<file path="src/rtl/cpu_trace_monitor_pkg.sv">
// Shared types and trace-record layout for the CPU trace monitor.
// A record is {cycle, addr, data}, with the cycle stamp in the MSBs.
package cpu_trace_monitor_pkg;

  typedef enum logic [1:0] {
    S_IDLE  = 2'd0,
    S_RUN   = 2'd1,
    S_DRAIN = 2'd2,
    S_DONE  = 2'd3
  } state_t;

  // Address width for a register count (never less than 1 bit).
  function automatic int addr_w(input int num_regs);
    int w;
    w = 1;
    while ((1 << w) < num_regs) w++;
    return w;
  endfunction

  function automatic int rec_w(input int cyc_w, input int aw, input int xlen);
    return cyc_w + aw + xlen;
  endfunction

  localparam int DATA_LSB = 0;

  function automatic int addr_lsb(input int xlen);
    return xlen;
  endfunction

  function automatic int cyc_lsb(input int aw, input int xlen);
    return xlen + aw;
  endfunction

endpackage

</file>
<file path="src/rtl/cpu_trace_monitor_trace_fifo.sv">
// Synchronous FIFO with extra-bit pointers; a push into a full FIFO lands
// only when a pop frees a slot on the same edge.
module trace_fifo #(
  parameter int W     = 69,
  parameter int DEPTH = 16
) (
  input  logic         clock,
  input  logic         reset,
  input  logic         push,
  input  logic         pop,
  input  logic [W-1:0] wdata,
  output logic [W-1:0] rdata,
  output logic         full,
  output logic         empty
);
  localparam int PW = $clog2(DEPTH);

  logic [W-1:0] mem [DEPTH];
  logic [PW:0]  wptr, rptr;
  logic         do_push, do_pop;

  assign empty   = (wptr == rptr);
  assign full    = (wptr[PW] != rptr[PW]) && (wptr[PW-1:0] == rptr[PW-1:0]);
  assign do_pop  = pop & ~empty;
  assign do_push = push & (~full | do_pop);

  always_ff @(posedge clock) begin
    if (reset) begin
      wptr <= '0;
      rptr <= '0;
    end else begin
      if (do_push) wptr <= wptr + 1'b1;
      if (do_pop)  rptr <= rptr + 1'b1;
    end
  end

  always_ff @(posedge clock) begin
    if (do_push) mem[wptr[PW-1:0]] <= wdata;
  end

  // Head comes straight out of storage, so new pushes show up a cycle later.
  assign rdata = mem[rptr[PW-1:0]];

endmodule

</file>
<file path="src/rtl/cpu_trace_monitor.sv">
// Run monitor: stamps architectural register writes with the run cycle,
// queues them for a valid/ready consumer, and flags completion after halt.
module cpu_trace_monitor
  import cpu_trace_monitor_pkg::*;
#(
  parameter int XLEN     = 32,
  parameter int NUM_REGS = 32,
  parameter int CYC_W    = 32,
  parameter int DEPTH    = 16,
  parameter int DROP_W   = 16,
  parameter int AW       = addr_w(NUM_REGS)
) (
  input  logic                    clock,
  input  logic                    reset,
  input  logic                    start,
  input  logic                    halt,
  input  logic                    rf_we,
  input  logic [AW-1:0]           rf_waddr,
  input  logic [XLEN-1:0]         rf_wdata,
  output logic                    out_valid,
  input  logic                    out_ready,
  output logic [CYC_W+AW+XLEN-1:0] out_data,
  output logic [CYC_W-1:0]        cycle_count,
  output logic [DROP_W-1:0]       drop_count,
  output logic                    busy,
  output logic                    done
);
  localparam int RW = rec_w(CYC_W, AW, XLEN);
  localparam logic [AW:0] NREGS = NUM_REGS[AW:0];

  state_t            state, state_nxt;
  logic [CYC_W-1:0]  cyc;
  logic [DROP_W-1:0] drops;
  logic              push, pop, full, empty, addr_ok;
  logic [RW-1:0]     rec, rdata;

  always_ff @(posedge clock) begin
    if (reset) state <= S_IDLE;
    else       state <= state_nxt;
  end

  always_comb begin
    state_nxt = state;
    unique case (state)
      S_IDLE:  if (start) state_nxt = S_RUN;
      S_RUN:   if (halt)  state_nxt = S_DRAIN;
      S_DRAIN: if (empty) state_nxt = S_DONE;
      S_DONE:  state_nxt = S_DONE;
      default: state_nxt = S_IDLE;
    endcase
  end

  always_comb begin
    busy = (state == S_RUN) || (state == S_DRAIN);
    done = (state == S_DONE);
  end

  // x0 and out-of-range addresses never produce a record (and never count as drops).
  assign addr_ok = (rf_waddr != '0) && ({1'b0, rf_waddr} < NREGS);
  assign push    = (state == S_RUN) && rf_we && addr_ok;
  assign pop     = out_valid & out_ready;

  always_comb begin
    rec = '0;
    rec[DATA_LSB +: XLEN]         = rf_wdata;
    rec[addr_lsb(XLEN) +: AW]     = rf_waddr;
    rec[cyc_lsb(AW, XLEN) +: CYC_W] = cyc;
  end

  always_ff @(posedge clock) begin
    if (reset) begin
      cyc   <= '0;
      drops <= '0;
    end else begin
      if (state == S_RUN && cyc != '1) cyc <= cyc + 1'b1;
      if (push && full && !pop && drops != '1) drops <= drops + 1'b1;
    end
  end

  trace_fifo #(.W(RW), .DEPTH(DEPTH)) u_fifo (
    .clock (clock),
    .reset (reset),
    .push  (push),
    .pop   (pop),
    .wdata (rec),
    .rdata (rdata),
    .full  (full),
    .empty (empty)
  );

  assign out_valid   = ~empty;
  assign out_data    = rdata;
  assign cycle_count = cyc;
  assign drop_count  = drops;

endmodule

</file>
<file path="config.mk">
export PLATFORM = ihp-sg13g2
export DESIGN_NAME = cpu_trace_monitor
export DESIGN_NICKNAME = d
export VERILOG_FILES = /design/src/rtl/cpu_trace_monitor_pkg.sv /design/src/rtl/cpu_trace_monitor_trace_fifo.sv /design/src/rtl/cpu_trace_monitor.sv
export SDC_FILE = /design/constraint.sdc
export NUM_CORES = 1
export LEC_CHECK = 0
export BUFFER_PORTS_ARGS = -buffer_cell sg13g2_buf_2
export CORE_MARGIN = 24
export CORE_UTILIZATION = 25
export DETAILED_ROUTE_END_ITERATION = 10
export MAX_ROUTING_LAYER = Metal4
export PLACE_DENSITY = 0.43
export SYNTH_ARGS = -nofsm -noshare
export SYNTH_HDL_FRONTEND = slang
export SYNTH_SLANG_ARGS = --single-unit
</file>
<file path="constraint.sdc">
create_clock -name clock -period 1.38 [get_ports clock]
set_input_delay 0.276 -clock clock [delete_from_list [all_inputs] [get_ports clock]]
set_output_delay 0.276 -clock clock [all_outputs]
set_load 0.01 [all_outputs]
</file>
Yosys cells after proc, flatten, opt, wreduce, memory -nomap -nowiden
Memory sizes are Yosys's and may differ from the RTL's. A register that Yosys moved wholly into a read port is not among the register bits.
Index checks and enable logic that the tools add are counted.
{"block": "word_totals", "regBits": 60, "ram_bits": 1104, "inputBits": 43, "output_inout_bits": 120, "elab_cells": 47, "n_memories": 1}
{"block": "classes", "addsub": 4, "n_eq_ne": 11, "n_mux": 8, "bitwise_logic": 6, "reduce_logical": 12}
{"memory": "u_fifo.mem", "depth": 16, "width": 69, "read_ports": 1, "rd_ports_with_merged_regs": 1, "write_ports": 1, "line_no": "cpu_trace_monitor_trace_fifo.sv:18", "source": "logic [W-1:0] mem [DEPTH];"}
{"cell": "32-bit by 1-bit adder with 32-bit output, second input constant", "n": 1}
{"cell": "32-bit != test, second input constant", "n": 1}
{"cell": "16-bit by 1-bit adder with 16-bit output, second input constant", "n": 1}
{"cell": "16-bit != test, second input constant", "n": 1}
{"cell": "5-bit by 1-bit adder with 5-bit output, second input constant", "n": 2}
{"cell": "4-bit two-way mux", "n": 2}
{"cell": "2-bit case mux with 4 select lines", "n": 1}
{"cell": "1-bit logical AND", "n": 7}
{"cell": "2-bit two-way mux", "n": 3}
{"cell": "5-bit equality test", "n": 1}
{"cell": "5-bit nonzero test", "n": 1}
{"cell": "2-bit equality test, second input constant", "n": 2}
{"cell": "4-bit equality test", "n": 1}
{"cell": "2-bit != test, second input constant", "n": 2}
{"cell": "1-bit AND", "n": 3}
{"cell": "3-bit AND reduction", "n": 1}
{"cell": "2-bit by 1-bit equality test with 1-bit output, second input constant", "n": 1}
{"cell": "2-bit zero test", "n": 1}
{"cell": "1-bit two-way mux", "n": 2}
{"cell": "2-bit by 1-bit != test with 1-bit output, second input constant", "n": 1}
{"cell": "1-bit inverter", "n": 2}
{"cell": "1-bit zero test", "n": 1}
{"cell": "1-bit logical OR", "n": 1}
{"cell": "1-bit != test", "n": 1}
{"cell": "1-bit bitwise OR", "n": 1}

Logic depth before layout (Yosys ltp)
Gate-level depths: netlist (run 1).
{"block": "depth", "word_depth": 8, "depth_mapped": 12, "depth_no_buf": 5}

Modules after synthesis
Synthesis (run 1) repeated with hierarchy kept, for this count alone.
{"block": "hier_totals", "hier_cells": 3520, "hier_area_um2": 99427.5}
{"module": "trace_fifo", "instances": 1, "cells_each": 3197, "area_per_inst_um2": 94251.0, "seq_area_each_um2": 54769.5}
{"module": "cpu_trace_monitor", "instances": 1, "cells_each": 323, "area_per_inst_um2": 5176.5, "seq_area_each_um2": 2449.4}

Worst setup path after synthesis (run 1)
No wires, ideal clock.
{"block": "synth_path", "kind": "register to register", "startpoint": "register u_fifo.wptr[0]", "endpoint": "memory u_fifo.mem[10][65]", "setup_time_ps": 122, "arrival_time_ps": 1371, "required_time_ps": 1258, "path_slack_ps": -113, "path_stages_with_launch": 13, "path_buffers": 7, "synth_period_minus_slack_ps": 1493, "path_cell_list": "dfrbpq_1 buf_16 xnor2_1 nand4_1 buf_4 o21ai_1 buf_4 buf_16 or3_2 buf_16 buf_16 buf_16 mux2_1"}
{"block": "synth_between", "elab_chain_cells": 8, "elab_cells_between_ends": 11, "classes_between": "eq/ne (2); mux (2); bitwise (6); reduce/logical (1)"}
{"item": "start: declaration", "line_no": "cpu_trace_monitor_trace_fifo.sv:19", "source": "logic [PW:0] wptr, rptr;"}
{"item": "start signal: assignment", "line_no": "cpu_trace_monitor_trace_fifo.sv:32", "source": "if (do_push) wptr <= wptr + 1'b1;"}
{"item": "5-bit equality test", "line_no": "cpu_trace_monitor_trace_fifo.sv:22", "source": "assign empty = (wptr == rptr);"}
{"item": "1-bit inverter", "line_no": "cpu_trace_monitor_trace_fifo.sv:24, cpu_trace_monitor.sv:91"}
{"item": "1-bit AND", "line_no": "cpu_trace_monitor.sv:61", "source": "assign pop = out_valid & out_ready;"}
{"item": "1-bit AND", "line_no": "cpu_trace_monitor_trace_fifo.sv:24", "source": "assign do_pop = pop & ~empty;"}
{"item": "1-bit bitwise OR", "line_no": "cpu_trace_monitor_trace_fifo.sv:25", "source": "assign do_push = push & (~full | do_pop);"}
{"item": "1-bit AND", "line_no": "cpu_trace_monitor_trace_fifo.sv:25"}
{"item": "1-bit two-way mux", "line_no": "cpu_trace_monitor_trace_fifo.sv:38", "source": "if (do_push) mem[wptr[PW-1:0]] <= wdata;"}
{"item": "1-bit two-way mux (not written as such)", "line_no": "cpu_trace_monitor_trace_fifo.sv:38"}
{"item": "end: declaration", "line_no": "cpu_trace_monitor_trace_fifo.sv:18"}
Parallel ways exist; a longest one is shown, timed or not.

==> results of run 1 <==
[routing by layer]
layer	up-vias	global-route usage (%)	part of all wire, %
Metal5	-	-	0
Metal4	0	0.0265	0.37
Metal3	134	10.6	48
Metal2	14200	13.3	52
Metal1	16700	-	-
[layout make-up]
| type | instances | area [um2] | share of cell area, % |
|---|---|---|---|
| multi-input cells | 1757 | 36600 | 27.2 |
| clock buffers | 209 | 9480 | 7.04 |
| tie cells | 1168 | 8480 | 6.30 |
| repair buffers | 1114 | 22700 | 16.9 |
| flip-flops and latches | 1168 | 57200 | 42.5 |
| inverters | 19 | 107 | 0.0795 |
| diodes | 1 | 5.44 | 0.00404 |
[worst min-delay path by stage]
stage	start	endpoint	slack (ns)	cells after the start
after global routing	rf_wdata[8]	u_fifo.mem[12][8]$_DFFE_PP_	0.02	3
after floorplan	u_fifo.wptr[4]$_SDFFE_PP0P_	u_fifo.wptr[4]$_SDFFE_PP0P_	0.30	2
after global placement	u_fifo.mem[4][27]$_DFFE_PP_	u_fifo.mem[4][27]$_DFFE_PP_	0.31	1
after detailed placement	u_fifo.mem[8][16]$_DFFE_PP_	u_fifo.mem[8][16]$_DFFE_PP_	0.31	1
after CTS	rf_waddr[0]	u_fifo.mem[12][32]$_DFFE_PP_	0.02	3
final	rf_waddr[0]	u_fifo.mem[12][32]$_DFFE_PP_	0.18	3
[sequential cells by signal, indices dropped and copies added, names as in the netlist, named ones only]
| name | count |
|---|---|
| cycle_count | 32 |
| u_fifo.wptr | 5 |
| drop_count | 16 |
| state | 2 |
| u_fifo.rptr | 5 |
| u_fifo.mem | 1104 |
[cell usage after synthesis, drive strengths merged]
cell    count  area share (%)
nor3       14            0.16
and3        3           0.038
a21o        2           0.026
nor2       43            0.32
nand3b      3           0.038
inv        19            0.10
and2        5           0.046
dfrbpq   1168              57
nor2b      17            0.15
or2         4           0.036
xnor2      20            0.29
buf       419             5.8
and4       11            0.16
o21ai      25            0.23
nand2      28            0.21
or3        19            0.25
a221oi      3           0.044
mux4      345              13
or4         7            0.10
nor4       20            0.27
nand3      21            0.19
nand4      20            0.22
nand2b      1          0.0091
tiehi       1          0.0073
mux2     1118              20
a21oi      28            0.27
[cell families (layout without fill, tap and decap cells)]
logic type / after synthesis / count (layout)
buffers and inverters: 438 / 1342
other: 1 / 1169
xor gates and xnor gates: 20 / 20
DFF: 1168 / 1168
AOI/OAI and AO/OA: 58 / 58
muxes: 1463 / 1463
and+or+nand+nor: 216 / 216
[where the power goes]
part | total [mW] | switching, mW | internal (mW)
sequential | 47.5 | 0.315 | 47.2
combinational | 6.33 | 2.47 | 3.86
clock | 33.2 | 11.2 | 22.0
total | 87.1 | 14.0 | 73.1
[timing repair]
action	CTS	global route
endpoints found under the setup margin	1242	1263
hold endpoints to repair	92	0
setup buffers	72	118
hold buffers	33	0
resized for setup	293	275
pin swaps	18	18
[through the flow]
step / TNS, ns / instance area, um2 / std cells / hold WS [ns] / setup slack (ns)
floorplan: -7.93 / 108000 / 4531 / 0.296 / -0.0783
global placement: -465.88 / 116000 / 5020 / 0.308 / -0.580
detailed placement: -458.59 / 116000 / 5021 / 0.309 / -0.570
CTS: -293.63 / 130000 / 5332 / 0.0225 / -0.758
global route: -418.36 / 135000 / 5436 / 0.0203 / -0.807
finish: -277.91 / 135000 / 5436 / 0.179 / -0.553
[critical path: cells and delay by family (launching register included)]
family,cells,cell delay (ns)
buffers and inverters,5,0.47
flip-flops,1,0.24
multiplexers,2,0.50
==> run summary, run 1 <==
clock latency at the later pin of the worst-skew pair -> 0.45 ns
most frequent cell on the critical path -> buf_16
number of global-route vias before repair -> 35300
area of the core -> 396000 um2
kind of launch point of the worst setup path -> flop
synthesized-area fraction occupied by ao, oa, aoi and oai cells -> 0.563%
Crit. End Element -> primary output
initial drt markers -> 865
Max-Slew Margin vs Limit -> 85.9%
half-perimeter wire length after placement -> 159000 um
Post-route DRC -> 0
maximum frequency from static timing analysis -> 0.517 GHz
number of distinct library cell variants in the gate-level netlist after synthesis -> 36
GRT Resource Usage Total -> 8.15%
layout filler cell count -> 24000
Post-Synthesis Cell Area -> 99500 um2
maximum clock skew at final layout -> 0.0140 ns
routed length on Metal4 -> 799 um
clock slew at reported path FFs -> 0.03 ns
VDD IR max -> 20.3 mV
total via count in the routed design -> 31000
number of warnings issued by yosys -> 1
Post-DRT Antenna Nets -> 0
arrival time of data at the critical path endpoint -> 1.66 ns
wire per inst -> 39.7 um
Metal2 layer wirelength in the final routing -> 111000 um
most frequent cells in the layout -> tiehi, dfrbpq_1, mux2_1, buf_16, buf_1
fin crit period -> 1.93 ns
Vias/cell -> 5.71
I/O pin count -> 163
starting utilization of the core area -> 25.2%
share of layout cells above drive strength 1 -> 17.7%
initial antenna violation count -> 3
TAP cells -> 0
cell breakdown of the critical path -> buf_16 -> buf_16 -> buf_16 -> mux4_1 -> mux4_1 -> buf_8 -> buf_8
clock tree root driver cell -> buf_16
RSZ-0062 raised after global routing -> true
Clock Sinks -> 1168
transition time at the pin with the least slew margin -> 0.353 ns
overall power after layout -> 87.1 mW
die height -> 679 um
fraction of synthesized cell area in xor and xnor cells -> 0.292%
register bit count reported by yosys -> 1168
simple-gate portion of the synthesized area -> 2.20%
x dimension of the die -> 679 um
sequential area share after synthesis -> 57.5%
final core utilization -> 34.0%
TritonRoute pass-1 iters -> 5
full die area -> 461000 um2
capture point of the critical path -> out_data[55]
cell depth of the worst flop-to-flop path -> 15
net total in the final layout -> 5466
Detail Route Metal3 WL -> 103000 um
Overflow after GRT -> 0
slowest cell on the critical path -> mux4_1
RR Endpoint -> u_fifo.mem[12][56]$_DFFE_PP_
leakage dissipation -> 17600 nW
fin crit share -> 140%
source of the worst register-to-register timing path -> u_fifo.wptr[1]$_SDFFE_PP0P_
required time of the critical path -> 1.10 ns
fin worst setup slack -> -0.553 ns
run status -> finished, violations left
worst-case register-to-register setup slack -> -0.34 ns
post-synthesis instance total -> 3364
clock tree from TritonCTS -> done
signed area change from the synthesized netlist to the final layout -> 35.2%
Post-Syn Area per Cell -> 29.6 um2
H-tree levels -> 5
leading cell type in the layout, fill and taps excluded -> tiehi
largest family of logic cells by synthesized area -> multiplexers
largest net degree at the start of global routing -> 17
slowest cell delay on critical path -> 0.27 ns
final max-slew violation count -> 0
FP Rows -> 166
Clock Path Buffers -> 4
wire length of the first global-routing pass -> 306000 um
Final Hold Fails -> 0
Worst Path Class, Setup -> flop to primary output
drt total wl -> 216000 um
mux contribution to synthesized area -> 33.6%
routability congestion estimate -> 0.592
CP Max Fanout -> 8
Worst Hold Class -> input port to flop
pins over their fanout limit -> 1
final setup fails -> 1223
number of buffers created by CTS -> 195
Max Cap Violations -> 0
power per standard cell area -> 647 nW/um2
input/output buffers -> 162
violated checks -> fanout limit, setup timing
(Power assumes the default switching activity.)
==> inputs of run 2 (changes only) <==
--- a/config.mk
+++ b/config.mk
@@ -8,9 +8,10 @@
 export BUFFER_PORTS_ARGS = -buffer_cell sg13g2_buf_2
 export CORE_MARGIN = 24
 export CORE_UTILIZATION = 25
+export CTS_BUF_LIST = sg13g2_buf_16
 export DETAILED_ROUTE_END_ITERATION = 10
 export MAX_ROUTING_LAYER = Metal4
-export PLACE_DENSITY = 0.43
 export SYNTH_ARGS = -nofsm -noshare
 export SYNTH_HDL_FRONTEND = slang
+export SYNTH_HIERARCHICAL = 1
 export SYNTH_SLANG_ARGS = --single-unit
==> run 2 against run 1 <==
Compared with the run above:
- the run still ends with fanout limit, setup timing unresolved
- clock-buffer cell count stayed put
- synthesized area is 0.12% lower
- via count is 5.7% higher
- global-route usage is 0.46 points lower
- synthesized cell count is 4.6% higher
- clock skew is 0.023 ns higher
- first-iteration DRC count is 34% higher
- setup slack worse by 0.011 ns
- sequential share of layout area is 0.86 points higher
- sequential cell count stayed put
- maximum frequency is 0.55% lower
- clock power hardly changed
- largest power group unchanged
==> run summary, run 2 <==
initial antenna violation count -> 0 (-3)
Overflow after GRT -> 0 (unchanged)
leading cell type in the layout, fill and taps excluded -> tiehi
Internal Dissipation -> 81.9 mW (+12%)
post-route cell area -> 132000 um2 (-2.0%)
most frequent cells in the layout -> tiehi, dfrbpq_1, mux2_1, buf_1, buf_16
logic depth of the worst setup path including buffers -> 15 (+8)
maximum clock skew at final layout -> 0.0371 ns (+0.0231 ns)
maximum frequency from static timing analysis -> 0.514 GHz (-0.55%)
wire length of the first global-routing pass -> 298000 um (-2.6%)
number of global-route vias before repair -> 36500 (+3.5%)
Worst Path Class, Setup -> flop to flop
final setup fails -> 1219 (-0.33%)
drt total wl -> 206000 um (-4.5%)
most frequent cell on the critical path -> buf_16
biggest area contributors in the synthesized netlist -> dfrbpq_1, mux2_1, mux4_1, buf_8, buf_16
antenna fix cells -> 0 (-1)
violated checks -> fanout limit, setup timing
initial drt markers -> 1162 (+34%)
CP Max Fanout -> 5 (-3)
Clock Path Buffers -> 4 (unchanged)
fin worst setup slack -> -0.564 ns (-0.0108 ns)
fin crit share -> 141% (+0.78 points)
Post-Syn Area per Cell -> 28.2 um2 (-4.5%)
post-synthesis instance total -> 3520 (+4.6%)
Top delay family on crit path -> buffers and inverters
Post-route DRC -> 0 (unchanged)
leakage dissipation -> 17700 nW (+0.62%)
power per standard cell area -> 757 nW/um2 (+17%)
Post-DRT Antenna Nets -> 0 (unchanged)
count of buffering cells on the critical path with inverters included -> 8 (+3)
Worst Hold Class -> input port to flop
Fin Setup TNS -> -490.07 ns (-212.16 ns)
fin crit period -> 1.94 ns (+0.0108 ns)
clock latency at the later pin of the worst-skew pair -> 0.45 ns (about the same)
pins over their fanout limit -> 1 (unchanged)
slowest cell delay on critical path -> 0.19 ns (-0.08 ns)
layout filler cell count -> 24000 (-0.15%)
Final Hold Fails -> 0 (unchanged)
cell breakdown of the critical path -> xnor2_1 -> nand4_1 -> buf_4 -> nor2_2 -> nand2b_2 -> inv_4 -> nor2_2 -> buf_8 -> buf_16 -> a21o_2 -> buf_8 -> buf_16 -> buf_16 -> buf_1 -> mux2_1
H-tree levels -> 5 (unchanged)
cell with the most instances after synthesis -> dfrbpq_1
post-synth top area cell -> dfrbpq_1
Primary FF master, synth -> dfrbpq_1
required time of the critical path -> 1.70 ns (+0.60 ns)
die height -> 679 um (about the same)
input/output buffers -> 162 (unchanged)
VDD IR max -> 15.4 mV (-24%)
arrival time of data at the critical path endpoint -> 2.27 ns (+0.61 ns)
sequential area share after synthesis -> 57.5% (+0.070 points)
# placed instances -> 5220 (+4.0%)
cell area after placement -> 115000 um2 (-0.39%)
switching portion of total power -> 18.0% (+1.9 points)
register bit count reported by yosys -> 1168 (unchanged)
total via count in the routed design -> 32800 (+5.7%)
most instantiated cells after synthesis -> dfrbpq_1, mux2_1, mux4_1
transition time at the pin with the least slew margin -> 0.327 ns (-0.0256 ns)
share of layout cells above drive strength 1 -> 17.8% (+0.089 points)
flip-flop count of the largest register, all copies and words added -> 1104 (unchanged)
area of the core -> 395000 um2 (about the same)
largest net degree at the start of global routing -> 17 (unchanged)
TritonRoute pass-1 iters -> 5 (unchanged)
Crit. End Element -> flop
number of distinct library cell variants in the gate-level netlist after synthesis -> 37 (+2.8%)
first element of the critical path -> u_fifo/rptr[0]$_SDFFE_PP0P_
share of total power in combinational logic -> 19.2% (+12 points)
TAP cells -> 0 (unchanged)
Vias/cell -> 5.82 (+2.0%)
RSZ-0062 raised after global routing -> true
x dimension of the die -> 679 um (about the same)
number of warnings issued by yosys -> 4 (+3)
Clock Sinks -> 1168 (unchanged)
net total in the final layout -> 5664 (+3.6%)
sequential power share -> 47.9% (-6.7 points)
half-perimeter wire length after placement -> 153000 um (-3.4%)
I/O pin count -> 163 (unchanged)
capture point of the critical path -> u_fifo/mem[5][14]$_DFFE_PP_
slowest cell on the critical path -> dfrbpq_2
final hold slack -> 0.0892 ns (-0.0902 ns)
signed area change from the synthesized netlist to the final layout -> 32.6%
run status -> finished, violations left
clock slew at reported path FFs -> 0.03 ns (about the same)
min-delay src -> rf_wdata[20]
full die area -> 461000 um2 (-0.11%)
Layout Cells excl Fill -> 5633 (+3.6%)
Post-Synthesis Cell Area -> 99400 um2 (-0.12%)
clock tree root driver cell -> buf_16
GRT Resource Usage Total -> 7.69% (-0.46 points)
RR Endpoint -> u_fifo/mem[5][14]$_DFFE_PP_
kind of launch point of the worst setup path -> flop
cell depth of the worst flop-to-flop path -> 15 (unchanged)
routability congestion estimate -> 0.597 (+0.85%)
number of buffers created by CTS -> 195 (unchanged)
Max-Slew Margin vs Limit -> 86.9% (+1.0 points)
proportion of netlist area held by the largest area contributor -> 57.5% (+0.070 points)
worst-case register-to-register setup slack -> -0.56 ns (-0.22 ns)
starting utilization of the core area -> 25.1% (about the same)
wire per inst -> 36.6 um (-7.8%)
final max-slew violation count -> 0 (unchanged)
Clock power frac -> 33.0% (-5.2 points)
source of the worst register-to-register timing path -> u_fifo/rptr[0]$_SDFFE_PP0P_
FP Rows -> 166 (unchanged)
Max Cap Violations -> 0 (unchanged)
clock tree from TritonCTS -> done
power dissipated by switching net loads -> 17.9 mW (+28%)
==> run 2: cell count changes after synthesis, moves of 14 or more <==
cell / delta
nand2_1: +68
buf_1: -14
buf_8: +15
buf_4: -30
nand3_1: +19
a22oi_1: +138
mux4_1: -69
a21oi_1: +16
==> run 2: worst min path at each step <==
stage                                   endpoint  slack [ns]  depth (start not counted)
finish              u_fifo/mem[12][20]$_DFFE_PP_        0.09                          2
global route        u_fifo/mem[12][31]$_DFFE_PP_       0.006                          2
CTS                 u_fifo/mem[15][27]$_DFFE_PP_      0.0008                          2
detailed placement    drop_count[5]$_SDFFE_PP0P_        0.30                          2
global placement      drop_count[5]$_SDFFE_PP0P_        0.30                          2
floorplan           u_fifo/mem[14][58]$_DFFE_PP_        0.30                          1
==> run 2: through the flow <==
| step | util, % | setup WS [ns] | power (mW) |
|---|---|---|---|
| 6_report | 33.4 | -0.564 | 99.8 |
| 5_1_grt | 33.4 | -0.699 | 103 |
| 4_1_cts | 32.3 | -0.641 | 99.4 |
| 3_5_place_dp | 29.1 | -1.27 | 64.9 |
| 3_3_place_gp | 29.1 | -0.981 | 64.8 |
| 2_1_floorplan | - | -0.188 | 58.9 |
==> run 2: per-layer routing <==
metal | global-route usage [%] | routed length, um
Metal5 | - | 0
Metal3 | 9.93 | 97900
Metal2 | 12.6 | 107000
Metal4 | 0.00265 | 1170
==> run 2: cell type report <==
cell class	instances	area, um2	share of cell area (%)
Sequential cell	1168	57200	43.4
Multi-Input combinational cell	1933	36400	27.6
Timing Repair Buffer	1130	20100	15.2
Clock buffer	209	9480	7.19
Tie cell	1168	8480	6.43
Inverter	25	154	0.117
==> run 2: cells by family after synthesis <==
| family | share of synthesized area (%) |
|---|---|
| mux | 31.1 |
| flops | 57.5 |
| buf+inv | 6.08 |
| simple gates | 2.73 |
| compound gates | 2.42 |
| xor+xnor | 0.131 |
| other cells | 0.0146 |
==> run 2: power groups by stage <==
stage	Sequential (mW)	Clock [mW]	Combinational (mW)
floorplan	48.0	0	10.9
global placement	48.1	0	16.7
detailed placement	48.1	0	16.8
CTS	47.8	33.1	18.5
global route	47.9	34.5	20.3
finish	47.8	32.9	19.1
==> run 2: timing repair <==
action / CTS / global route
hold endpoints to repair: 54 / 25
cloned: 0 / 0
hold buffers: 20 / 6
gates resized for setup: 239 / 265
pin swaps: 109 / 91
setup buffers: 53 / 153
endpoints found under the setup margin: 1233 / 1256
==> inputs of run 3 (changes only) <==
--- a/config.mk
+++ b/config.mk
@@ -11,6 +11,7 @@
 export CTS_BUF_LIST = sg13g2_buf_16
 export DETAILED_ROUTE_END_ITERATION = 10
 export MAX_ROUTING_LAYER = Metal4
+export REMOVE_ABC_BUFFERS = 1
 export SYNTH_ARGS = -nofsm -noshare
 export SYNTH_HDL_FRONTEND = slang
 export SYNTH_HIERARCHICAL = 1
==> run 3 against run 2 <==
Compared with the run above:
- the run still ends with fanout limit, setup timing unresolved
- via count shrank 0.87%
- clock-buffer cell count did not move
- critical path depth fell by 1
- die area is the same
- final cell count decreased by 1.0%
- combinational power barely moved
- sequential cell count is the same
- power increased by 0.21%
- clock power about the same
- hold slack better by 0.10 ns
- sequential share of layout area rose by 0.22 points
- critical path type unchanged
- critical endpoint is now u_fifo/mem[9][3]$_DFFE_PP_
- largest power group unchanged
==> run summary, run 3 (synthesis gave the netlist of run 2 again) <==
clock tree from TritonCTS -> done
hold path cells -> 3 (+1)
clock tree root driver cell -> buf_16
Overflow after GRT -> 0 (unchanged)
TritonRoute pass-1 iters -> 5 (unchanged)
die height -> 679 um (unchanged)
initial antenna violation count -> 1 (+1)
GRT Resource Usage Total -> 7.68% (-0.0082 points)
final setup fails -> 1216 (-0.25%)
fin crit period -> 1.92 ns (-0.0220 ns)
net total in the final layout -> 5605 (-1.0%)
Clock power frac -> 32.8% (-0.2 points)
min-delay src -> rf_waddr[2]
VDD IR max -> 35.1 mV (+130%)
layout filler cell count -> 24100 (+0.37%)
final max-slew violation count -> 0 (unchanged)
largest net degree at the start of global routing -> 17 (unchanged)
wire length of the first global-routing pass -> 298000 um (-0.13%)
H-tree levels -> 5 (unchanged)
final hold slack -> 0.193 ns (+0.104 ns)
transition time at the pin with the least slew margin -> 0.433 ns (+0.105 ns)
cell depth of the worst flop-to-flop path -> 14 (-1)
switching portion of total power -> 17.8% (-0.13 points)
leakage dissipation -> 17700 nW (+0.14%)
routed length on Metal4 -> 1380 um (+17%)
Metal2 layer wirelength in the final routing -> 106000 um (-0.39%)
Post-DRT Antenna Nets -> 0 (unchanged)
RR Endpoint -> u_fifo/mem[9][3]$_DFFE_PP_
maximum clock skew at final layout -> 0.0320 ns (-0.00515 ns)
area of the core -> 395000 um2 (unchanged)
Max-Slew Margin vs Limit -> 82.7% (-4.2 points)
Post-route DRC -> 0 (unchanged)
x dimension of the die -> 679 um (unchanged)
Max Cap Violations -> 0 (unchanged)
full die area -> 461000 um2 (unchanged)
pins over their fanout limit -> 1 (unchanged)
Detail Route Metal3 WL -> 97600 um (-0.36%)
TAP cells -> 0 (unchanged)
routability congestion estimate -> 0.587 (-1.6%)
power dissipated by switching net loads -> 17.9 mW (-0.53%)
Internal Dissipation -> 82.2 mW (+0.37%)
worst-case register-to-register setup slack -> -0.54 ns (+0.02 ns)
Worst Hold Class -> input port to flop
number of buffers created by CTS -> 195 (unchanged)
total via count in the routed design -> 32500 (-0.87%)
worst-case hold path end point -> u_fifo/mem[7][34]$_DFFE_PP_
flip-flop count of the largest register, all copies and words added -> 1104 (unchanged)
run status -> finished, violations left
violated checks -> fanout limit, setup timing
Clock Sinks -> 1168 (unchanged)
Clock Path Buffers -> 4 (unchanged)
power per standard cell area -> 763 nW/um2 (+0.74%)
final core utilization -> 33.2% (-0.17 points)
Worst Path Class, Setup -> flop to flop
fin crit share -> 139% (-1.6 points)
share of total power in combinational logic -> 19.4% (+0.2 points)
clock slew at reported path FFs -> 0.02 ns (about the same)
starting utilization of the core area -> 25.1% (unchanged)
kind of launch point of the worst setup path -> flop
input/output buffers -> 162 (unchanged)
initial drt markers -> 1121 (-3.5%)
required time of the critical path -> 1.70 ns (about the same)
RSZ-0062 raised after global routing -> true
I/O pin count -> 163 (unchanged)
arrival time of data at the critical path endpoint -> 2.24 ns (-0.03 ns)
FP Rows -> 166 (unchanged)
source of the worst register-to-register timing path -> u_fifo/rptr[1]$_SDFFE_PP0P_
maximum frequency from static timing analysis -> 0.520 GHz (+1.1%)
wire per inst -> 36.9 um (+0.76%)
Fin Setup TNS -> -500.08 ns (-10.01 ns)
most frequent cells in the layout -> tiehi, dfrbpq_1, mux2_1, buf_1, buf_16
half-perimeter wire length after placement -> 153000 um (about the same)
signed area change from the synthesized netlist to the final layout -> 31.9%
Crit. End Element -> flop
overall power after layout -> 100 mW (+0.21%)
clock latency at the later pin of the worst-skew pair -> 0.45 ns (about the same)
share of layout cells above drive strength 1 -> 17.1% (-0.64 points)
sequential power share -> 47.8% (about the same)
leading cell type in the layout, fill and taps excluded -> tiehi
drt total wl -> 205000 um (-0.27%)
Final Hold Fails -> 0 (unchanged)
number of global-route vias before repair -> 36400 (-0.24%)
DP Worst Slack -> -0.977 ns (+0.293 ns)
fin worst setup slack -> -0.542 ns (+0.0220 ns)
Vias/cell -> 5.83 (+0.16%)
CP Max Fanout -> 8 (+3)
==> run 3: cell types whose count changed in the layout (fill, tap and decap cells not counted), sizes merged <==
cell / change
buf: -66
dlygate4sd3: +7
antennanp: +1
==> run 3: power by group through the flow <==
stage	Clock, mW	Combinational, mW	Sequential (mW)
6_report	32.8	19.4	47.8
5_1_grt	34.5	20.5	47.9
4_1_cts	33.2	18.9	47.8
3_5_place_dp	0	16.7	48.1
3_3_place_gp	0	16.6	48.1
2_1_floorplan	0	7.93	48.4
==> run 3: layer usage <==
metal / track usage [%] / vias up / share of wire, %
Metal3: 9.79 / 178 / 47
Metal1: - / 17200 / -
Metal4: 0.0415 / 0 / 0.67
Metal5: - / - / 0
Metal2: 12.7 / 15100 / 52
==> run 3: critical path, stage by stage (launching register included) <==
cell	delay, ns
dfrbpq_1	0.19
xnor2_1	0.13
buf_1	0.10
buf_1	0.06
buf_1	0.07
buf_1	0.08
buf_1	0.07
buf_1	0.06
and4_2	0.27
buf_1	0.13
a21o_2	0.22
buf_16	0.12
buf_8	0.08
buf_16	0.07
mux2_1	0.15
==> run 3: layout make-up <==
class | count | area, um2 | share of cell area (%)
multi-input cells | 1933 | 36400 | 27.7
clock buffers | 209 | 9480 | 7.23
tie cells | 1168 | 8480 | 6.46
diodes | 1 | 5.44 | 0.00415
flip-flops and latches | 1168 | 57200 | 43.6
inverters | 25 | 147 | 0.112
repair buffers | 1071 | 19500 | 14.8
==> run 3: timing repair <==
action / in CTS / in global routing
hold buffers: 30 / 3
endpoints found under the setup margin: 1247 / 1264
pin swaps: 101 / 102
setup buffers: 49 / 124
gates resized for setup: 267 / 215
hold endpoints to repair: 86 / 10
==> run 3: how the worst max path moves through the flow <==
stage	startpoint	end	slack, ns
6_report	u_fifo/rptr[1]$_SDFFE_PP0P_	u_fifo/mem[9][3]$_DFFE_PP_	-0.54
5_1_grt	flop	out_data[57]	-0.71
4_1_cts	flop	out_data[1]	-0.66
3_5_place_dp	rf_waddr[3]	u_fifo/mem[11][28]$_DFFE_PP_	-0.98
3_3_place_gp	rf_waddr[3]	u_fifo/mem[11][17]$_DFFE_PP_	-0.97
2_1_floorplan	flop	out_data[0]	-6.76
==> run 3: metrics by stage <==
stage | std cells | area, um2
after floorplan | 4294 | 102000
after global placement | 5186 | 115000
after global routing | 5574 | 131000
after CTS | 5473 | 128000
final | 5575 | 131000
after detailed placement | 5188 | 115000
